<file path="config.mk">
export PLATFORM = asap7
export DESIGN_NAME = program_loader
export DESIGN_NICKNAME = d
export VERILOG_FILES = /design/src/rtl/program_loader.sv
export SDC_FILE = /design/constraint.sdc
export NUM_CORES = 1
export LEC_CHECK = 0
export BUFFER_PORTS_ARGS = -buffer_cell BUFx2_ASAP7_75t_R
export CELL_PAD_IN_SITES_DETAIL_PLACEMENT = 0
export CELL_PAD_IN_SITES_GLOBAL_PLACEMENT = 1
export CORE_ASPECT_RATIO = 1.25
export CORE_MARGIN = 0.5
export CORE_UTILIZATION = 45
export CORNER = TC
export CTS_BUF_LIST = BUFx16f_ASAP7_75t_R
export DETAILED_ROUTE_END_ITERATION = 8
export PLACE_DENSITY = 0.89
export SLEW_MARGIN = 20
export SYNTH_ARGS = -nofsm -noshare
export SYNTH_HDL_FRONTEND = slang
export SYNTH_SLANG_ARGS = --single-unit
</file>
<file path="constraint.sdc">
# times in ps, capacitances in fF
create_clock -name clk -period 400 [get_ports clk]
set_clock_uncertainty 10 [all_clocks]
set_input_delay 40 -clock clk [delete_from_list [all_inputs] [get_ports clk]]
set_output_delay 40 -clock clk [all_outputs]
set_load 0.5 [all_outputs]
</file>
<file path="src/rtl/program_loader.sv">
// Host-side program loader: receives bytes over a slow asynchronous strobe handshake,
// writes them into the CPU program RAM, verifies a trailing checksum and gates the CPU reset.
module program_loader #(
  parameter int RAM_BYTES   = 16,
  parameter int ADDR_W      = 4,
  parameter int SYNC_STAGES = 2
) (
  input  logic              clk,
  input  logic              rst,
  input  logic              load_req,
  input  logic              strobe,
  input  logic [7:0]        data_in,
  output logic [ADDR_W-1:0] ram_addr,
  output logic [7:0]        ram_data,
  output logic              ram_we,
  output logic              cpu_rst_n,
  output logic              busy,
  output logic              done,
  output logic              cksum_err,
  output logic              ack
);

  localparam int CNT_W = ADDR_W + 1;
  localparam logic [CNT_W-1:0] LAST_CNT = CNT_W'(RAM_BYTES - 1);

  typedef enum logic [2:0] {
    S_IDLE,
    S_LOAD,
    S_CKSUM,
    S_DONE,
    S_ERR
  } state_t;

  state_t r_state;
  state_t w_state_next;

  logic [SYNC_STAGES-1:0] r_strobe_sync;
  logic [SYNC_STAGES-1:0] r_load_sync;
  logic                   r_strobe_prev;
  logic                   r_load_prev;

  logic [CNT_W-1:0]  r_cnt;
  logic [7:0]        r_sum;
  logic [ADDR_W-1:0] r_addr;
  logic [7:0]        r_data;
  logic              r_we;
  logic              r_done;
  logic              r_err;
  logic              r_ack;

  logic       w_strobe_rise;
  logic       w_load_rise;
  logic       w_load_lvl;
  logic [7:0] w_sum_next;
  logic       w_write;
  logic       w_ack_toggle;
  logic       w_start;
  logic       w_set_done;
  logic       w_set_err;

  assign w_load_lvl    = r_load_sync[SYNC_STAGES-1];
  assign w_load_rise   = w_load_lvl & ~r_load_prev;
  assign w_strobe_rise = r_strobe_sync[SYNC_STAGES-1] & ~r_strobe_prev;
  assign w_sum_next    = r_sum + data_in;

  // NOTE: sequential state uses non-blocking (<=) so every flop samples pre-edge values.
  always_ff @(posedge clk) begin
    if (rst) begin
      r_strobe_sync <= '0;
      r_load_sync   <= '0;
      r_strobe_prev <= 1'b0;
      r_load_prev   <= 1'b0;
    end else begin
      r_strobe_sync <= {r_strobe_sync[SYNC_STAGES-2:0], strobe};
      r_load_sync   <= {r_load_sync[SYNC_STAGES-2:0], load_req};
      r_strobe_prev <= r_strobe_sync[SYNC_STAGES-1];
      r_load_prev   <= w_load_lvl;
    end
  end

  always_ff @(posedge clk) begin
    if (rst) r_state <= S_IDLE;
    else     r_state <= w_state_next;
  end

  // NOTE: every always_comb output gets a default first so no path can infer a latch.
  always_comb begin
    w_state_next = r_state;
    w_write      = 1'b0;
    w_ack_toggle = 1'b0;
    w_start      = 1'b0;
    w_set_done   = 1'b0;
    w_set_err    = 1'b0;
    unique case (r_state)
      S_IDLE: begin
        if (w_load_rise) begin
          w_state_next = S_LOAD;
          w_start      = 1'b1;
        end
      end
      S_LOAD: begin
        // Host dropping load_req aborts, even if a byte arrives in the same cycle.
        if (!w_load_lvl) begin
          w_state_next = S_ERR;
          w_set_err    = 1'b1;
        end else if (w_strobe_rise) begin
          w_write      = 1'b1;
          w_ack_toggle = 1'b1;
          if (r_cnt == LAST_CNT) w_state_next = S_CKSUM;
        end
      end
      S_CKSUM: begin
        if (!w_load_lvl) begin
          w_state_next = S_ERR;
          w_set_err    = 1'b1;
        end else if (w_strobe_rise) begin
          w_ack_toggle = 1'b1;
          if (w_sum_next == 8'h00) begin
            w_state_next = S_DONE;
            w_set_done   = 1'b1;
          end else begin
            w_state_next = S_ERR;
            w_set_err    = 1'b1;
          end
        end
      end
      S_DONE: begin
        if (!w_load_lvl) w_state_next = S_IDLE;
      end
      S_ERR: begin
        if (w_load_rise) begin
          w_state_next = S_LOAD;
          w_start      = 1'b1;
        end
      end
      default: w_state_next = S_IDLE;
    endcase
  end

  always_ff @(posedge clk) begin
    if (rst) begin
      r_cnt  <= '0;
      r_sum  <= '0;
      r_addr <= '0;
      r_data <= '0;
      r_we   <= 1'b0;
      r_done <= 1'b0;
      r_err  <= 1'b0;
      r_ack  <= 1'b0;
    end else begin
      r_we <= w_write;
      if (w_start) begin
        r_cnt  <= '0;
        r_sum  <= '0;
        r_done <= 1'b0;
        r_err  <= 1'b0;
      end
      if (w_write) begin
        r_addr <= r_cnt[ADDR_W-1:0];
        r_data <= data_in;
        r_sum  <= w_sum_next;
        r_cnt  <= r_cnt + CNT_W'(1);
      end
      if (w_ack_toggle) r_ack  <= ~r_ack;
      if (w_set_done)   r_done <= 1'b1;
      if (w_set_err)    r_err  <= 1'b1;
    end
  end

  assign ram_addr  = r_addr;
  assign ram_data  = r_data;
  assign ram_we    = r_we;
  assign done      = r_done;
  assign cksum_err = r_err;
  assign ack       = r_ack;
  assign busy      = (r_state == S_LOAD) || (r_state == S_CKSUM);
  assign cpu_rst_n = ~rst & (r_state == S_IDLE);

endmodule

</file>
After elaboration in Yosys (flattened, before gate mapping)

Index checks and enable logic that the tools add are counted.

Register bits: 38
Input port bits: 12

Mux-type cells: 31
Bitwise gates (word level): 7
Reduce and logical (&&, ||, !) cells: 9
Equal/unequal tests: 10
Add/sub/neg operators: 2

Operator list:

| operator                                                                 | number |
|---|---|
| 3-bit two-way mux                                                        | 8 |
| 1-bit two-way mux                                                        | 17 |
| 8-bit two-way mux                                                        | 2 |
| 3-bit case mux with 4 select lines                                       | 1 |
| 5-bit two-way mux                                                        | 2 |
| 3-bit inequality test (second input constant)                            | 3 |
| 8-bit adder                                                              | 1 |
| 8-bit zero test                                                          | 1 |
| 3-bit by 2-bit == test with 1-bit output (second input constant)         | 2 |
| 2-bit nonzero test                                                       | 3 |
| 5-bit by 1-bit adder with 5-bit output (second input constant)           | 1 |
| 5-bit by 4-bit == test with 1-bit output (second input constant)         | 1 |
| 5-bit AND reduction                                                      | 1 |
| 1-bit NOT                                                                | 4 |
| 2-bit OR reduction                                                       | 2 |
| 1-bit bitwise AND                                                        | 3 |
| 3-bit by 1-bit == test with 1-bit output (second input constant)         | 1 |
| 3-bit == test (second input constant)                                    | 1 |
| 3-bit zero test                                                          | 1 |
| 2-bit by 1-bit inequality test with 1-bit output (second input constant) | 1 |
| 2-bit inequality test (second input constant)                            | 1 |
| 1-bit case mux with 2 select lines                                       | 1 |
| 1-bit logical OR                                                         | 1 |

Logic depth before layout (Yosys ltp)

Depth after elaboration: 7
Depth in mapped cells: 9
Mapped depth without buffers: 9

Worst setup path after synthesis

OpenSTA, ideal clock, no wires.

Path kind: register to register
From: reg r_sum[0]
To: reg r_state[1]
Stages on the path, launching flop included: 10
Arrival time: 330.6 ps
Slack: 39.3 ps
Library setup time: 20.1 ps
Clock period less this slack: 360.7 ps
Cells stage by stage: DFFHQNx1 -> INVx1 -> NAND2x1 -> FAx1 -> MAJx2 -> MAJx2 -> XNOR2x2 -> AND5x1 -> AND5x1 -> OA211x2

Word-level cells in the longest chain between the ends: 6

RTL lines:

| what                               | line | RTL |
|---|---|---|
| start, declared                    | 43   | `logic [7:0] r_sum;` |
| start signal, assigned             | 161  | `r_sum <= w_sum_next;` |
| 8-bit adder                        | 64   | `assign w_sum_next = r_sum + data_in;` |
| 8-bit zero test                    | 118  | `if (w_sum_next == 8'h00) begin` |
| 3-bit two-way mux                  | 118  |  |
| 3-bit two-way mux                  | 116  | `end else if (w_strobe_rise) begin` |
| 3-bit two-way mux                  | 113  | `if (!w_load_lvl) begin` |
| 3-bit case mux with 4 select lines | 94   | `unique case (r_state)` |
| end signal, assigned               | 83   | `else r_state <= w_state_next;` |
| end, declared                      | 34   | `state_t r_state;` |

Every way passes these cells. The select of a mux whose other input is x is not followed.
A chain may end at the register's enable or synchronous reset.

Final worst setup path

Ends and elaborated chain as after synthesis.

==> impl_metrics.toml <==
[placement]
place_inst = 313
gp_congestion = 0.515
post-dp-hpwl_um = 365
postPlaceCellArea_um2 = 32.5
port_buffers = 29
post-place-ws_ps = 28.8

[min_path]
hold_end = "r_strobe_sync[0]"
hold_depth = 2
min_path_type = "input pin to flip-flop"
min_from = "strobe"

[floorplan]
die_w_um = 8.17
io_pins = 30
die_h_um = 9.97
coreArea_um2 = 63.5
start_util_pct = 45.6
fp.dieArea_um2 = 81.4
rows = 33

[global_routing]
grt-ovfl-total = 0
track_usage_pct = 7.99
grt_max_degree = 17
grt_pass1_vias = 1912
grt_first_pass_wirelength_um = 825

[setup_path]
r2r-end = "r_state[1]"
critPathTopFamily = "simple AND/OR/NAND/NOR gates"
critPathSlowestCell = "DFFHQNx1"
worstRegToRegCells = 9
path_class = "flip-flop to flip-flop"
crit_fanout = 4
regToRegSetupSlack_ps = 31
slowest_delay_ps = 62
end_kind = "flip-flop"
cp_cell_sequence = "INVx1 -> NAND2x1 -> FAx1 -> MAJx2 -> MAJx2 -> XNOR2x2 -> AND5x1 -> AND5x1 -> OA211x2"
start_kind = "flip-flop"
critPathBufInv = 1
arrival_ps = 385
regToRegStartpoint = "r_sum[0]"
worstSetupStartpoint = "r_sum[0]"
worstPathRequired_ps = 416

[status]
status = "finished clean"

[clock_network]
clkTransAtPathRegs_ps = 10
cts_tree = "built"
post_cts_resize_count = 0
cts_hold_buf = 0
cts_buffer_depth = 2
clkSinkCount = 38
clock-root-buffer = "BUFx16f"
cts_max_level = 2
cts_buffers = 5
cts_setup_buffers = 0
clk_latency_ps = 40

[timing]
period_share_pct = 92.3
setup_viol = 0
maxSlewHeadroom_pct = 72.0
hold_viol = 0
slew_viol_final = 0
setup_ws_ps = 31.0
worst_pin_slew_ps = 89.7
whs_ps = 9.74
rsz0062_at_grt = "false"
max_freq_mhz = 2710
layout_min_cycle_time_ps = 369
finalSetupTns_ps = 0

[routing]
vias = 1971
drc_errors = 0
drt-total-wl_um = 492
firstDrtPassIters = 2
drtIter0Drc = 52
wire_per_inst_um = 1.54
viasPerCell = 6.16
ant_nets = 0

[synth]
synthCells = 224
synth_top_area_share_pct = 38.3
synth_nets = 237
seq_area_frac_synth_pct = 38.3
synth_area_per_cell_um2 = 0.129
synth.ff_latch_count = 38
synth_top_area_cell = "DFFHQNx1"
yosysUniqueCellTypes = 34
ys.flop_type = "DFFHQNx1"
synthArstFlopShare_pct = 0
synth_top_cells_by_area = "DFFHQNx1 38%, INVx1 5.9%, OR3x1 5.7%"
yosys_warnings = 1
syn-cell-area_um2 = 28.9

[layout]
layout.cells.non_filler = 320
drive_above_1_share_pct = 38.2
final_area_um2 = 34.2
area_growth_pct = 18.1
nets = 267
antenna_cells = 0

[pwr]
leakagePower_nw = 31.4
peakVddDrop_mv = 3.03
powerDensity_mw_per_mm2 = 9850

[run]
cap_violations = 0
==> worst max-delay path by stage <==
| stage | end | slack (ps) | depth (start not counted) |
|---|---|---|---|
| floorplan | r_state[1] | 39 | 9 |
| global placement | r_state[1] | 33 | 9 |
| detailed placement | r_state[1] | 29 | 9 |
| CTS | r_state[1] | 32 | 9 |
| global route | r_state[1] | 22 | 9 |
| finish | r_state[1] | 31 | 9 |
==> layout by cell type (no fill, tap or decap) <==
cell type and count:
AND2x2 9, AND2x6 1, AND3x1 2, AND4x1 6
AND5x1 2, AO21x1 5, AO221x1 1, AO22x1 2
AO32x1 1, AO32x2 1, AOI211x1 2, AOI21x1 4
BUFx16f 5, BUFx2 29, BUFx3 4, DFFHQNx1 38
FAx1 1, INVx1 39, INVx2 3, MAJx2 5
NAND2x1 14, NOR2x1 10, OA211x2 14, OA21x2 6
OA221x2 1, OA222x2 1, OAI22x1 6, OR2x2 4
OR3x1 19, OR3x2 1, OR4x1 3, XNOR2x1 1
XNOR2x2 9, XOR2x1 1, XOR2x2 4
==> through the flow <==
| step | total power [mW] | util (%) |
|---|---|---|
| floorplan | 0.197 | - |
| global placement | 0.206 | 51.1 |
| detailed placement | 0.206 | 51.1 |
| CTS | 0.338 | 53.8 |
| global route | 0.345 | 53.8 |
| finish | 0.337 | 53.8 |
==> routing by layer <==
layer	up-vias	track usage, %	routed length [µm]
M4	28	2.34	34
M1	806	-	-
M7	-	0	0
M5	0	2.59	14
M3	92	17.3	262
M2	1045	16.5	180
M6	0	0	0
==> sequential cells by signal, summed over array words and instances, names as in the netlist <==
| name | flops |
|---|---|
| ack | 1 |
| r_load_prev | 1 |
| r_cnt | 5 |
| r_strobe_prev | 1 |
| r_strobe_sync | 2 |
| r_sum | 8 |
| ram_we | 1 |
| r_state | 3 |
| r_load_sync | 2 |
| done | 1 |
| ram_addr | 4 |
| ram_data | 8 |
| cksum_err | 1 |
==> report_power, final <==
group | internal [mW] | switching (mW)
clock | 0.0874 | 0.0461
combinational | 0.0385 | 0.0316
sequential | 0.124 | 0.00907
total | 0.250 | 0.0867
==> cell families (layout without fill, tap and decap cells) <==
group           count (synthesis)  after routing  share of synthesized area [%]
buf+inv                        50             80                           9.07
simple gates                   71             71                           22.5
fa+ha+maj                       6              6                           2.97
xor+xnor                       15             15                           8.41
compound gates                 44             44                           18.8
flops                          38             38                           38.3
==> Yosys cell counts, types with 3 or more instances <==
library cell  count
BUFx2             7
AOI21x1           4
NAND2x1          14
OA21x2            6
OR3x1            19
OA211x2          14
AND4x1            6
AO21x1            5
OR4x1             3
XNOR2x2           9
MAJx2             5
OAI22x1           6
BUFx4f            3
INVx1            39
DFFHQNx1         38
AND2x2            9
NOR2x1           10
XOR2x2            4
OR2x2             4
==> area by class of cell <==
cell class	instances	area, µm²
clock buffers	5	1.60
flip-flops and latches	38	11.1
fillers	345	29.3
well taps	66	1.92
repair buffers	33	2.46
inverters	40	1.76
clock inverters	2	0.117
multi-input cells	136	15.2
(Power assumes the default switching activity.)
